--- config.mk ---
export PLATFORM = ihp-sg13g2
export DESIGN_NAME = vga_timing_pipe
export DESIGN_NICKNAME = d
export VERILOG_FILES = /design/src/rtl/vga_timing_pipe.sv
export SDC_FILE = /design/constraint.sdc
export NUM_CORES = 1
export LEC_CHECK = 0
export ABC_AREA = 1
export BUFFER_PORTS_ARGS = -buffer_cell sg13g2_buf_2
export CORE_ASPECT_RATIO = 1.1
export CORE_MARGIN = 24
export CORE_UTILIZATION = 30
export DETAILED_ROUTE_END_ITERATION = 10
export SYNTH_ARGS = -nofsm -noshare
export SYNTH_HDL_FRONTEND = slang
export SYNTH_SLANG_ARGS = --single-unit
export TNS_END_PERCENT = 10
--- constraint.sdc ---
create_clock -name clk -period 2.8 [get_ports clk]
set_input_delay 0.14 -clock clk [delete_from_list [all_inputs] [get_ports clk]]
set_output_delay 0.14 -clock clk [all_outputs]
set_load 0.005 [all_outputs]
--- src/rtl/vga_timing_pipe.sv ---
// ============================================================================
// Module   : vga_timing_pipe
// Purpose  : Parametrised VGA timing generator with a pixel-clock divider and
//            a sync/blank delay line. The delay line lines sync and blanking up
//            with multi-cycle renderers. Outputs are registered VGA signals,
//            line/frame strobes and a frame counter.
// Option   : VGA_TEST_PATTERN_EN - when defined, test_pattern=1 replaces
//            rgb_in with eight vertical colour bars.
// Revision : 1.0 - initial release
// ============================================================================
`default_nettype none

module vga_timing_pipe #(
  parameter int   H_ACTIVE   = 640,
  parameter int   H_FP       = 16,
  parameter int   H_SYNC     = 96,
  parameter int   H_BP       = 48,
  parameter int   V_ACTIVE   = 480,
  parameter int   V_FP       = 10,
  parameter int   V_SYNC     = 2,
  parameter int   V_BP       = 33,
  parameter int   CLK_DIV    = 4,
  parameter int   PIPE_DEPTH = 2,
  parameter logic SYNC_POL   = 1'b0,
  parameter int   COORD_W    = 10
) (
  input  logic               clk,
  input  logic               reset_n,
  input  logic               enable,
  input  logic               test_pattern,
  input  logic [11:0]        rgb_in,
  output logic [COORD_W-1:0] x,
  output logic [COORD_W-1:0] y,
  output logic               pixel_tick,
  output logic               line_start,
  output logic               frame_start,
  output logic [15:0]        frame_count,
  output logic               hsync,
  output logic               vsync,
  output logic               video_on,
  output logic [3:0]         vga_r,
  output logic [3:0]         vga_g,
  output logic [3:0]         vga_b
);

  localparam int H_TOTAL = H_ACTIVE + H_FP + H_SYNC + H_BP;
  localparam int V_TOTAL = V_ACTIVE + V_FP + V_SYNC + V_BP;
  localparam int DIV_W   = (CLK_DIV > 1) ? $clog2(CLK_DIV) : 1;

  localparam logic [DIV_W-1:0]   DIV_LAST = DIV_W'(CLK_DIV - 1);
  localparam logic [COORD_W-1:0] X_LAST   = COORD_W'(H_TOTAL - 1);
  localparam logic [COORD_W-1:0] Y_LAST   = COORD_W'(V_TOTAL - 1);
  localparam logic [COORD_W-1:0] X_ACT    = COORD_W'(H_ACTIVE);
  localparam logic [COORD_W-1:0] Y_ACT    = COORD_W'(V_ACTIVE);
  localparam logic [COORD_W-1:0] HS_START = COORD_W'(H_ACTIVE + H_FP);
  localparam logic [COORD_W-1:0] HS_END   = COORD_W'(H_ACTIVE + H_FP + H_SYNC);
  localparam logic [COORD_W-1:0] VS_START = COORD_W'(V_ACTIVE + V_FP);
  localparam logic [COORD_W-1:0] VS_END   = COORD_W'(V_ACTIVE + V_FP + V_SYNC);

`ifdef VGA_TEST_PATTERN_EN
  // Delayed x travels with the flags so the bars follow the output pixel.
  localparam int SW = 3 + COORD_W;
`else
  localparam int SW = 3;
`endif

  logic [DIV_W-1:0] div;
  logic             adv;
  logic             x_wrap;
  logic             y_wrap;
  logic             act_raw;
  logic             hs_raw;
  logic             vs_raw;
  logic [SW-1:0]    stage_in;
  logic [SW-1:0]    stage_out;
  logic             d_act;
  logic             d_hs;
  logic             d_vs;
  logic [11:0]      colour;

  // adv marks the clock edge on which every pixel-rate register moves.
  assign adv    = enable && (div == DIV_LAST);
  assign x_wrap = (x == X_LAST);
  assign y_wrap = (y == Y_LAST);

  // Pixel-clock divider; parked at zero while disabled so restart is aligned.
  always_ff @(posedge clk or negedge reset_n) begin
    if (!reset_n) begin
      div <= '0;
    end else if (!enable || adv) begin
      div <= '0;
    end else begin
      div <= div + 1'b1;
    end
  end

  // Raster counters, strobes and frame counter; strobes flag the new coordinate.
  always_ff @(posedge clk or negedge reset_n) begin
    if (!reset_n) begin
      x           <= '0;
      y           <= '0;
      frame_count <= '0;
      pixel_tick  <= 1'b0;
      line_start  <= 1'b0;
      frame_start <= 1'b0;
    end else if (!enable) begin
      x           <= '0;
      y           <= '0;
      pixel_tick  <= 1'b0;
      line_start  <= 1'b0;
      frame_start <= 1'b0;
    end else begin
      pixel_tick  <= adv;
      line_start  <= adv && x_wrap;
      frame_start <= adv && x_wrap && y_wrap;
      if (adv) begin
        if (x_wrap) begin
          x <= '0;
          if (y_wrap) begin
            y           <= '0;
            frame_count <= frame_count + 16'd1;
          end else begin
            y <= y + 1'b1;
          end
        end else begin
          x <= x + 1'b1;
        end
      end
    end
  end

  assign act_raw = (x < X_ACT) && (y < Y_ACT);
  assign hs_raw  = (x >= HS_START) && (x < HS_END);
  assign vs_raw  = (y >= VS_START) && (y < VS_END);

`ifdef VGA_TEST_PATTERN_EN
  assign stage_in = {x, act_raw, hs_raw, vs_raw};
`else
  assign stage_in = {act_raw, hs_raw, vs_raw};
`endif

  generate
    if (PIPE_DEPTH == 0) begin : g_no_pipe
      assign stage_out = stage_in;
    end else begin : g_pipe
      logic [SW-1:0] pipe [PIPE_DEPTH];

      // Renderer-latency delay line, shifting once per pixel.
      always_ff @(posedge clk or negedge reset_n) begin
        if (!reset_n) begin
          for (int i = 0; i < PIPE_DEPTH; i++) pipe[i] <= '0;
        end else if (!enable) begin
          for (int i = 0; i < PIPE_DEPTH; i++) pipe[i] <= '0;
        end else if (adv) begin
          pipe[0] <= stage_in;
          for (int i = 1; i < PIPE_DEPTH; i++) pipe[i] <= pipe[i-1];
        end
      end

      assign stage_out = pipe[PIPE_DEPTH-1];
    end
  endgenerate

  assign d_act = stage_out[2];
  assign d_hs  = stage_out[1];
  assign d_vs  = stage_out[0];

`ifdef VGA_TEST_PATTERN_EN
  localparam int BAR_W = H_ACTIVE / 8;

  logic [COORD_W-1:0] d_x;
  logic [2:0]         bar;
  logic [11:0]        bar_rgb;

  assign d_x = stage_out[SW-1:3];

  // Bar index from the delayed x; bars run white, yellow, cyan, green,
  // magenta, red, blue, black so each component is an inverted index bit.
  always_comb begin
    bar = 3'd0;
    for (int i = 1; i < 8; i++) begin
      if (d_x >= COORD_W'(i * BAR_W)) bar = 3'(i);
    end
  end

  assign bar_rgb = {{4{~bar[1]}}, {4{~bar[2]}}, {4{~bar[0]}}};
  assign colour  = test_pattern ? bar_rgb : rgb_in;
`else
  logic unused_test_pattern;
  assign unused_test_pattern = test_pattern;
  assign colour              = rgb_in;
`endif

  // Registered VGA outputs; forced to blank with inactive syncs while disabled.
  always_ff @(posedge clk or negedge reset_n) begin
    if (!reset_n) begin
      video_on                <= 1'b0;
      hsync                   <= ~SYNC_POL;
      vsync                   <= ~SYNC_POL;
      {vga_r, vga_g, vga_b}   <= 12'h000;
    end else if (!enable) begin
      video_on                <= 1'b0;
      hsync                   <= ~SYNC_POL;
      vsync                   <= ~SYNC_POL;
      {vga_r, vga_g, vga_b}   <= 12'h000;
    end else if (adv) begin
      video_on                <= d_act;
      hsync                   <= d_hs ? SYNC_POL : ~SYNC_POL;
      vsync                   <= d_vs ? SYNC_POL : ~SYNC_POL;
      {vga_r, vga_g, vga_b}   <= d_act ? colour : 12'h000;
    end
  end

endmodule

`default_nettype wire

# ---- Yosys cells after proc, flatten, opt, wreduce, memory -nomap -nowiden
# Cells that the tools add are included.
dict set report totals {
  reg_bits 62
  latchBits 0
  mem_bits_rw 0
  romBits 0
  input_bits 16
  output_inout_bits 54
  word_cells 68
  memories 0
}
dict set report classes {
  n_addsub 4
  n_mul 0
  div_mod_pow 0
  magnitude_cmp 6
  n_eq_ne 5
  shifts 0
  mux 28
  bitwise 0
  reduce_logical 10
}
# operator n
set ops {}
lappend ops {{two-way mux 10 bit} 7}
lappend ops {{two-way mux 4 bit} 6}
lappend ops {{adder 10 x 1 -> 10 bit, second input constant} 2}
lappend ops {{== test 10 bit, second input constant} 2}
lappend ops {{less-than comparator 10 bit, second input constant} 2}
lappend ops {{less-than comparator 10 x 9 -> 1 bit, second input constant} 2}
lappend ops {{adder 16 x 1 -> 16 bit, second input constant} 1}
lappend ops {{two-way mux 12 bit} 1}
lappend ops {{two-way mux 6 bit} 2}
lappend ops {{two-way mux 1 bit} 11}
lappend ops {{>= comparator 10 bit, second input constant} 1}
lappend ops {{>= comparator 10 x 9 -> 1 bit, second input constant} 1}
lappend ops {{logical AND 1 bit} 6}
lappend ops {{!= test 2 x 1 -> 1 bit, second input constant} 2}
lappend ops {{AND reduction 4 bit} 1}
lappend ops {{adder 2 x 1 -> 2 bit, second input constant} 1}
lappend ops {{== test 2 bit, second input constant} 1}
lappend ops {{two-way mux 2 bit} 1}
lappend ops {{AND reduction 2 bit} 1}
lappend ops {{logical NOT 1 bit} 1}
lappend ops {{logical OR 1 bit} 1}

# ---- Logic depth before layout (Yosys ltp)
# Gate-level depths: netlist of the first run.
dict set report depth {
  depth_word 5
  mapped_depth 11
  ltp_nobuf 11
}

# ---- Worst setup path after synthesis of the first run
# Ideal clock, no wire load.
dict set report synth_path {
  kind {register to register}
  start {reg y[3]}
  end {reg frame_count[14]}
  setup_time_ns 0.123
  t_arrival_ns 1.212
  required_time_ns 2.677
  slack_ns 1.465
  path_stages_with_launch 11
  path_buffers 0
  period_less_slack_ns 1.335
  cell_sequence {dfrbpq_1 > inv_4 > nor2_1 > nand3_1 > nor2b_1 > inv_2 > nor2_2 > nand3_1 > nor3_2 > nand4_1 > xnor2_1}
}
dict set report synth_between {
  elab_chain_len 2
}
# item line_no
set synth_lines {}
lappend synth_lines {{start: declaration} 33} ;# output logic [COORD_W-1:0] y,
lappend synth_lines {{start signal: assignment} 123} ;# y <= y + 1'b1;
lappend synth_lines {{== test 10 bit} 84} ;# assign y_wrap = (y == Y_LAST);
lappend synth_lines {{AND reduction 4 bit (no source line)} --}
lappend synth_lines {{end signal: assignment} 121} ;# frame_count <= frame_count + 16'd1;
lappend synth_lines {{end: declaration} 37} ;# output logic [15:0] frame_count,
# Every way passes these cells.
# A chain may end at the register's enable or synchronous reset.

# ---- Worst setup path after layout of the first run
dict set report layout_path {
  start {in enable}
  end {reg frame_count[14]}
}
dict set report layout_between {
  elab_chain_len 2
}
# item line_no
set layout_lines {}
lappend layout_lines {{start: declaration} 29} ;# input logic enable,
lappend layout_lines {{logical AND 1 bit} 82} ;# assign adv = enable && (div == DIV_LAST);
lappend layout_lines {{AND reduction 4 bit (no source line) (*)} --}
# Every way passes the cells marked *; elsewhere a longest branch is shown, timed or not.

==> out/qor.txt, run 1 <==
STA
--------------------------------------------------------------------------------------
Worst slew margin                                                                86.9%
Setup violators final                                                                0
Pins over their fanout limit                                                         1
Hold violation count in the final report                                             0
Final clock period utilization by the worst path                                 60.6%
Highest Clock Rate                                                             590 MHz
Measured slew at the worst slew-check pin                                     0.329 ns
Final max-slew violation count                                                       0
Final-layout setup total negative slack                                           0 ns
Unrepaired setup endpoints after global routing                                     no
Worst setup skew after layout                                               0.00246 ns
Period minus WS final                                                          1.70 ns

ROUTE
--------------------------------------------------------------------------------------
Sum of routed wire segments on Metal2                                          5.55 mm
Routed wire length per instance                                                24.6 um
1st-iter DRT viols                                                                  95
Count of antenna-violating nets left after detailed routing                          0
Detail Route Metal4 WL                                                           49 um
Residual DRC count                                                                   0
Number of detailed-route iterations in the first pass                                4
Uppermost signal routing layer after detailed routing                           Metal5
Detailed-route via count                                                          2184
Mean number of vias per cell                                                      5.43
Routed Wire Length                                                             9.91 mm
Routed length on Metal3                                                        4.30 mm

CLOCK NETWORK
--------------------------------------------------------------------------------------
Clock buffer depth                                                                   2
Count of buffers added by post-CTS timing repair for setup                           0
Source-to-sink clock delay at the later pin of the worst-skew pair             0.33 ns
Count of H-tree levels built during CTS                                              4
TritonCTS clock tree                                                              done
CTS root buffer                                                                  buf_4
Total CTS buffers                                                                   17
CTS clk-pin slew, worst paths                                                  0.03 ns
Number of sinks handled by clock tree synthesis                                     62

SETUP PATH
--------------------------------------------------------------------------------------
Cell count along the critical path                                                  10
Critical path capture point type                                                  flop
Worst R2R Path Depth                                                                 8
Worst path slowest cell                                                   dlygate4sd3_1
CP Launch Type                                                            primary input
CP required                                                                    3.01 ns
Critical path capture point                                               frame_count[14]
Startpoint of the worst-slack reg-to-reg timing path                            div[0]
Setup slack of the worst register-to-register path                             1.11 ns
Worst path bufs/invs                                                                 3
Arrival time reported for the critical path endpoint                           1.91 ns
Critical path cell sequence                                               dlygate4sd3_1 > buf_2 > inv_4 > nor2_1 > nand3_1 > nor2_2 > nand3_1 > nor3_2 > nand4_1 > xnor2_1
Max Fanout on Critical Path                                                          8
Kind of cell adding the most delay to the critical path                   simple AND/OR/NAND/NOR gates
Type of the setup path with the least slack                                  in -> reg
CP startpoint                                                                   enable
Stage delay of the slowest cell on the critical path                           0.35 ns
Worst reg2reg endpoint                                                    frame_count[14]
Most frequent cell on the critical path                                        nand3_1

LOGIC SYNTHESIS
--------------------------------------------------------------------------------------
Syn Area/Cell                                                                17.1 um^2
Simple-gate share of the synthesized area                                        19.4%
Number of distinct standard cells referenced by the synthesized netlist             27
Netlist area before placement                                                4960 um^2
Register bit count reported by yosys                                                62
Dominant combinational cell family by area after synthesis                simple AND/OR/NAND/NOR gates
Compound-gate portion of the synthesized area                                    8.19%
Number of warnings issued by yosys                                                   1
Total nets after synthesis                                                         306
Proportion of synthesized area in mux cells                                     0.366%
Xor/xnor share of the synthesized area                                           4.39%
Number of instances in the synthesized netlist                                     290
Sequential share of the synthesized area                                         61.2%

LAYOUT
--------------------------------------------------------------------------------------
Final nets                                                                         418
Ratio of cells with drive above 1 in the final layout                            24.9%
Top library cells by usage in the layout, fill and taps aside             buf_2, dfrbpq_1, inv_1
Antenna cell count                                                                   0
Most common cell after layout, fill and taps aside                               buf_2
FILL cells                                                                        1033
Area overhead of the layout relative to synthesis                                26.7%

GLOBAL ROUTING
--------------------------------------------------------------------------------------
Aggregate global-route resource usage                                            4.50%
Final global-route overflow total                                                    0
Number of antenna violations at the first check in global routing                    0
First-pass GRT wire length                                                     15.4 mm
Pin count of the biggest net entering global routing                                17
Via count of the first global-routing pass                                        2352

PLACED DESIGN
--------------------------------------------------------------------------------------
Total of buffers placed on input and output ports                                   68
Post-DP HPWL                                                                   7.78 mm
Gpl congestion                                                                   0.542

OUTCOME
--------------------------------------------------------------------------------------
Outcome                                                                   finished, violations left
Violated checks                                                           fanout limit

FLOORPLANNING
--------------------------------------------------------------------------------------
Number of tap cells added at floorplan                                               0
Core box area                                                               16200 um^2
Initial Util                                                                     30.6%
Boundary Pins                                                                       70
Die X-Extent                                                                    171 um
Placement Rows                                                                      35
Die boundary height                                                             183 um
Area of the die                                                             31200 um^2

MIN PATH
--------------------------------------------------------------------------------------
Worst hold path type                                                       in -> async

POWER
--------------------------------------------------------------------------------------
VDD IR max                                                                     7.00 mV
Total power of the final layout                                                2.00 mW
LEAKAGE                                                                         649 nW
Power Density                                                              319 nW/um^2

RUN
--------------------------------------------------------------------------------------
Max-cap violations                                                                   0

-- worst min-delay path by stage --
stage / from / to / slack, ns / cells after the start
finish: reset_n / y[4] / 0.02 / 1
global route: reset_n / y[4] / 0.008 / 1
CTS: reset_n / y[4] / 0.02 / 1
detailed placement: frame_count[15] / frame_count[15] / 0.27 / 1
global placement: div[0] / div[0] / 0.27 / 1
floorplan: enable / y[7] / 0.23 / 2
-- power breakdown --
part	internal, mW	switching [mW]	total, mW
Clock	0.432	0.242	0.674
Sequential	1.22	0.0152	1.23
Combinational	0.0417	0.0512	0.0929
-- metal layers --
metal,GRT usage [%],vias up
Metal1,-,1202
Metal2,11.2,962
Metal3,7.22,16
Metal4,0,4
Metal5,0,-
-- synth_stat cells (all sizes together) --
library cell | number | area [um^2]
xnor2 | 13 | 189
mux2 | 1 | 18.1
dfrbpq | 62 | 3040
nor2b | 6 | 54.4
buf | 4 | 29.0
nand3b | 1 | 12.7
a221oi | 2 | 29.0
nand4 | 4 | 43.5
nor2 | 32 | 243
a21o | 1 | 12.7
nor4 | 2 | 32.7
nand2b | 4 | 36.3
and2 | 1 | 9.07
nand3 | 13 | 118
nor3 | 11 | 107
o21ai | 26 | 236
nand2 | 41 | 305
inv | 50 | 290
a21oi | 13 | 118
xor2 | 2 | 29.0
a22oi | 1 | 10.8
-- final cells by class --
class	instances	area (um^2)	share of cell area (%)
clock buffers	17	392	6.24
repair buffers	97	949	15.1
multi-input cells	174	1600	25.5
inverters	50	290	4.62
flip-flops and latches	62	3040	48.3
clock inverters	2	10.9	0.173
-- per-stage QoR --
stage,utilization [%],cell area [um^2],setup WS (ns),instances,hold slack [ns]
floorplan,-,4960,1.47,290,0.226
global placement,35.0,5670,1.11,370,0.269
detailed placement,35.0,5670,1.08,370,0.271
CTS,38.8,6280,1.06,402,0.0179
global route,38.8,6280,0.889,402,0.00787
finish,38.8,6280,1.10,402,0.0208
-- state kept, by name, indices dropped and copies added, names as in the netlist --
| signal | cells |
|---|---|
| vga_g | 4 |
| vga_r | 4 |
| x | 10 |
| pixel_tick | 1 |
| y | 10 |
| line_start | 1 |
| g_pipe.pipe | 3 |
| vga_b | 4 |
| div | 2 |
| frame_count | 16 |
| stage_out | 3 |
| hsync | 1 |
| vsync | 1 |
| video_on | 1 |
| frame_start | 1 |
-- cell families after synthesis --
| logic type | Yosys count |
|---|---|
| flops | 62 |
| simple gates | 115 |
| buf+inv | 54 |
| xor+xnor | 15 |
| mux | 1 |
| compound gates | 43 |
-- what timing repair did --
| action | 4_1_cts | 5_1_grt |
|---|---|---|
| endpoints found under the hold margin | 14 | 0 |
| gates resized for setup | 0 | 0 |
| hold buffers | 13 | 0 |
Note: power is estimated with default switching activity, not from simulation.
==> run 2, diff against run 1 <==
ABC_AREA = 0   (was 1)
clock period = 1.5 ns   (was 2.8 ns; I/O delays follow)
==> out/qor.txt, run 2 <==
OUTCOME
--------------------------------------------------------------------------------------
Outcome                                                                   finished, violations left
Violated checks                                                           fanout limit

ROUTE
--------------------------------------------------------------------------------------
Residual DRC count                                                                   0
Count of antenna-violating nets left after detailed routing                          0
Detailed-route via count                                                          2331
Mean number of vias per cell                                                      5.76
Routed Wire Length                                                             10.6 mm
Number of detailed-route iterations in the first pass                                4
1st-iter DRT viols                                                                 153
Routed wire length per instance                                                26.3 um

MIN PATH
--------------------------------------------------------------------------------------
Worst hold path type                                                         in -> reg
Beginning of the worst hold path                                                enable
Hold Path Depth                                                                      3
Hold Crit Endpoint                                                          pixel_tick

FLOORPLANNING
--------------------------------------------------------------------------------------
Initial Util                                                                     31.3%
Area of the die                                                             32100 um^2
Number of tap cells added at floorplan                                               0
Die X-Extent                                                                    173 um
Placement Rows                                                                      35
Boundary Pins                                                                       70
Core box area                                                               16500 um^2
Die boundary height                                                             186 um

SETUP PATH
--------------------------------------------------------------------------------------
Worst path bufs/invs                                                                 1
CP required                                                                    1.70 ns
Startpoint of the worst-slack reg-to-reg timing path                              x[9]
Type of the setup path with the least slack                                 reg -> reg
Critical path capture point type                                                  flop
Stage delay of the slowest cell on the critical path                           0.24 ns
Arrival time reported for the critical path endpoint                           1.54 ns
Worst R2R Path Depth                                                                 6
Max Fanout on Critical Path                                                          8
Setup slack of the worst register-to-register path                             0.16 ns
CP Launch Type                                                                    flop
Critical path cell sequence                                               nand2b_1 > nor4_2 > buf_1 > nand2_1 > or3_1 > a21oi_1
Kind of cell adding the most delay to the critical path                   simple AND/OR/NAND/NOR gates
Cell count along the critical path                                                   6
Worst path slowest cell                                                       dfrbpq_1
Worst reg2reg endpoint                                                            y[3]

LAYOUT
--------------------------------------------------------------------------------------
Multi-input combinational cell area                                          1930 um^2
FILL cells                                                                        1020
Top Registers                                                             frame_count x16, x x10, y x10
Area overhead of the layout relative to synthesis                                26.9%
Ratio of cells with drive above 1 in the final layout                            22.2%
Sequential Area                                                              3040 um^2
Number of flip-flops in the largest register                                        16
Antenna cell count                                                                   0
Final core occ                                                                   39.7%
Final nets                                                                         421
Top library cells by usage in the layout, fill and taps aside             buf_2, dfrbpq_1, buf_1
Most common cell after layout, fill and taps aside                               buf_2
Most flop-heavy register                                                   frame_count

LOGIC SYNTHESIS
--------------------------------------------------------------------------------------
Syn Area/Cell                                                                18.5 um^2
Most used flip-flop cell after synthesis                                      dfrbpq_1
Number of distinct standard cells referenced by the synthesized netlist             25
Most instantiated cells after synthesis                                   dfrbpq_1, nand2_1, nor2_1, inv_1, xnor2_1
Total nets after synthesis                                                         296
Cell type contributing the most total cell area after synthesis               dfrbpq_1
Share of Yosys cell area claimed by the top area cell type                       58.8%
Register bit count reported by yosys                                                62
Count leader, synth                                                           dfrbpq_1
Number of warnings issued by yosys                                                   1
Sequential share of the synthesized area                                         58.8%
Netlist area before placement                                                5170 um^2
Largest cells by area after synthesis                                     dfrbpq_1, xnor2_1, nand2_1, nor2_1, nand4_1
Number of instances in the synthesized netlist                                     280

CLOCK NETWORK
--------------------------------------------------------------------------------------
Clock buffer depth                                                                   2
Number of sinks handled by clock tree synthesis                                     62
# resized after CTS                                                                  0
CTS clk-pin slew, worst paths                                                  0.03 ns
Total CTS buffers                                                                   17
Source-to-sink clock delay at the later pin of the worst-skew pair             0.33 ns
TritonCTS clock tree                                                              done
Count of buffers added by post-CTS timing repair for setup                           0
Count of H-tree levels built during CTS                                              4
CTS root buffer                                                                  buf_4

POWER
--------------------------------------------------------------------------------------
Combinational fraction of design power                                            2.6%
Portion of total power attributed to the clock network                           34.9%
Total power of the final layout                                                3.59 mW
Power Density                                                              548 nW/um^2
Net switching power                                                             508 uW
Switching share of power                                                         14.1%
Internal power summed over all cells                                           3.08 mW
Sequential share of power                                                        62.4%
VDD IR max                                                                     7.69 mV
LEAKAGE                                                                         657 nW

PLACED DESIGN
--------------------------------------------------------------------------------------
Total of buffers placed on input and output ports                                   68
Gpl congestion                                                                   0.545
Worst slack, placed                                                           0.169 ns
Post-DP HPWL                                                                   8.38 mm

GLOBAL ROUTING
--------------------------------------------------------------------------------------
Via count of the first global-routing pass                                        2470
Final global-route overflow total                                                    0
Aggregate global-route resource usage                                            4.72%
First-pass GRT wire length                                                     16.9 mm
Pin count of the biggest net entering global routing                                17
Number of antenna violations at the first check in global routing                    0

STA
--------------------------------------------------------------------------------------
Final-layout setup total negative slack                                           0 ns
Pins over their fanout limit                                                         1
Measured slew at the worst slew-check pin                                     0.335 ns
Highest Clock Rate                                                             746 MHz
Hold violation count in the final report                                             0
Slack of the critical path                                                    0.160 ns
Final max-slew violation count                                                       0
Final clock period utilization by the worst path                                 89.3%
Period minus WS final                                                          1.34 ns
Unrepaired setup endpoints after global routing                                     no
Worst setup skew after layout                                               0.00405 ns
Setup violators final                                                                0
Worst slew margin                                                                86.7%

RUN
--------------------------------------------------------------------------------------
Max-cap violations                                                                   0

==> run 2: layer usage <==
metal | vias up | global-route usage [%] | wire length [um]
Metal5 | - | 0 | 24
Metal4 | 2 | 0 | 295
Metal3 | 35 | 7.67 | 4850
Metal2 | 1036 | 11.7 | 5460
Metal1 | 1258 | - | -
==> run 2: worst max-delay path by stage <==
stage / from / to / slack (ns)
final: x[9] / y[3] / 0.16
after global routing: x[8] / frame_count[12] / 0.004
after CTS: x[9] / frame_count[12] / 0.16
after detailed placement: x[9] / frame_count[12] / 0.17
after global placement: x[6] / y[3] / 0.23
after floorplan: y[6] / frame_count[12] / 0.31
==> run 2: layout make-up <==
class / count / share of cell area (%)
clock buffer: 17 / 5.98
multi-input combinational: 186 / 29.4
sequential: 62 / 46.3
timing repair buffer: 114 / 16.2
clock inverter: 2 / 0.166
inverter: 24 / 1.99
==> run 2: cell families after synthesis <==
kind of cell,count (synthesis),synth area share (%)
AOI/OAI and AO/OA,31,5.99
xor gates and xnor gates,33,9.27
buffers and inverters,32,3.97
DFF,62,58.8
muxes,1,0.351
and+or+nand+nor,121,21.6
==> run 2: power groups by stage <==
stage	clock [mW]	combinational, mW	sequential (mW)
2_1_floorplan	0	0.0216	2.26
3_3_place_gp	0	0.0746	2.26
3_5_place_dp	0	0.0761	2.26
4_1_cts	1.29	0.0953	2.24
5_1_grt	1.35	0.106	2.24
6_report	1.25	0.0940	2.24
==> run 2: repair_timing <==
item                                    CTS  global route
endpoints found under the setup margin    0             0
hold buffers                             12             0
hold endpoints to repair                 12             0
==> run 2: per-stage QoR <==
step	area, um^2	std cells	hold WS [ns]
after floorplan	5170	280	0.162
after global placement	5960	374	0.256
after detailed placement	5960	374	0.258
after CTS	6560	405	0.00536
after global routing	6560	405	0.00863
final	6560	405	0.00386
==> run 2: worst min-delay path, delay by kind of cell <==
family	cells	cell delay (ns)
buf+inv	2	0.14
simple gates	1	0.08
==> run 3, diff against run 2 <==
ABC_CLOCK_PERIOD_IN_PS = 1500   (was default)
RECOVER_POWER = 50   (was default)
==> out/qor.txt, run 3 (synthesized netlist as in run 2, its figures left out) <==
OUTCOME
---------------------------------------------------------------------------------
Outcome                                                              finished, violations left
Violated checks                                                      fanout limit

FLOORPLANNING
---------------------------------------------------------------------------------
Placement Rows                                                                 35
Die X-Extent                                                               173 um
Initial Util                                                                31.3%
Core box area                                                          16500 um^2
Boundary Pins                                                                  70
Area of the die                                                        32100 um^2
Number of tap cells added at floorplan                                          0
Die boundary height                                                        186 um

ROUTE
---------------------------------------------------------------------------------
Mean number of vias per cell                                                 5.70
Number of detailed-route iterations in the first pass                           4
Routed Wire Length                                                        10.6 mm
Detailed-route via count                                                     2307
1st-iter DRT viols                                                            146
Routed wire length per instance                                           26.3 um
Count of antenna-violating nets left after detailed routing                     0
Residual DRC count                                                              0

GLOBAL ROUTING
---------------------------------------------------------------------------------
Final global-route overflow total                                               0
Number of antenna violations at the first check in global routing               0
First-pass GRT wire length                                                16.9 mm
Pin count of the biggest net entering global routing                           17
Aggregate global-route resource usage                                       4.72%
Via count of the first global-routing pass                                   2470

SETUP PATH
---------------------------------------------------------------------------------
Worst path bufs/invs                                                            0
CP required                                                               1.71 ns
Critical path capture point type                                             flop
Worst path slowest cell                                                    and4_1
CP Launch Type                                                               flop
Stage delay of the slowest cell on the critical path                      0.35 ns
Type of the setup path with the least slack                            reg -> reg
Arrival time reported for the critical path endpoint                      1.55 ns
Kind of cell adding the most delay to the critical path              simple AND/OR/NAND/NOR gates
Critical path cell sequence                                          nand2b_1 > nor4_2 > and4_1 > nand4_1 > xnor2_1
Max Fanout on Critical Path                                                     8

LAYOUT
---------------------------------------------------------------------------------
Final nets                                                                    421
Top library cells by usage in the layout, fill and taps aside        dfrbpq_1, buf_1, buf_2
Most flop-heavy register                                              frame_count
Number of flip-flops in the largest register                                   16
Antenna cell count                                                              0
Cell Count, Final, Fillers Out                                                405
Most common cell after layout, fill and taps aside                       dfrbpq_1
Area of all placed cells without fillers                                6510 um^2
Area overhead of the layout relative to synthesis                           26.0%
Top Registers                                                        frame_count x16, x x10, y x10
Ratio of cells with drive above 1 in the final layout                       16.0%

POWER
---------------------------------------------------------------------------------
Total power of the final layout                                           3.59 mW
LEAKAGE                                                                    658 nW
VDD IR max                                                                6.47 mV
Power Density                                                         551 nW/um^2

STA
---------------------------------------------------------------------------------
Worst slew margin                                                           86.3%
Highest Clock Rate                                                        747 MHz
Hold violation count in the final report                                        0
Final clock period utilization by the worst path                            89.2%
Measured slew at the worst slew-check pin                                0.344 ns
Period minus WS final                                                     1.34 ns
Pins over their fanout limit                                                    1
Worst setup skew after layout                                          0.00378 ns
Final max-slew violation count                                                  0
Final-layout setup total negative slack                                      0 ns
Setup violators final                                                           0
Unrepaired setup endpoints after global routing                                no
Worst hold-check slack                                                  0.0248 ns

PLACED DESIGN
---------------------------------------------------------------------------------
Post-DP HPWL                                                              8.38 mm
Number of placed instances, taps included                                     374
Placed cell area                                                        5960 um^2
Gpl congestion                                                              0.545
Total of buffers placed on input and output ports                              68

CLOCK NETWORK
---------------------------------------------------------------------------------
TritonCTS clock tree                                                         done
CTS root buffer                                                             buf_4
Count of buffers added by post-CTS timing repair for setup                      0
Total CTS buffers                                                              17
Number of sinks handled by clock tree synthesis                                62
Count of H-tree levels built during CTS                                         4
Post-cts hold buffer count                                                     12
CTS clk-pin slew, worst paths                                             0.03 ns
# resized after CTS                                                             0
Clock buffer depth                                                              2
Source-to-sink clock delay at the later pin of the worst-skew pair        0.33 ns

MIN PATH
---------------------------------------------------------------------------------
Worst hold path type                                                    in -> reg

RUN
---------------------------------------------------------------------------------
Max-cap violations                                                              0

-- run 3: layer usage --
metal | vias up | track usage, % | routed length, um
Metal4 | 0 | 0 | 119
Metal1 | 1255 | - | -
Metal5 | - | 0 | 0
Metal3 | 22 | 7.67 | 4840
Metal2 | 1030 | 11.7 | 5680
-- run 3: where the power goes --
group,switching (mW),total (mW),internal [mW]
Clock,0.449,1.25,0.805
Combinational,0.0520,0.0932,0.0412
Sequential,0.00716,2.24,2.23
-- run 3: per-stage QoR --
stage	worst slack (ns)	util, %
finish	0.162	39.4
global route	0.00390	39.4
CTS	0.161	39.7
detailed placement	0.169	36.1
global placement	0.228	36.1
floorplan	0.307	-
-- run 3: tightest hold or removal path: cells and delay by family --
family        cells  cell delay [ns]
buf+inv           2             0.15
simple gates      1             0.09
-- run 3: area by class of cell --
cell class	count	area (um^2)
sequential	62	3040
clock inverter	2	10.9
multi-input combinational	186	1930
clock buffer	17	392
fill	1030	10000
inverter	24	131
timing repair buffer	114	1010
-- run 3: final timing paths --
check                           slack (ns)  cells after the start       startpoint         endpoint
worst max-delay path                  0.16                      5             x[9]  frame_count[12]
worst min-delay path                  0.02                      3           enable       pixel_tick
worst max register to register        0.16                      5             x[9]  frame_count[12]
worst min register to register        0.29                      1  frame_count[15]  frame_count[15]
max in group asynchronous             1.03                      3          reset_n  frame_count[14]
min in group asynchronous             0.16                      2          reset_n         video_on
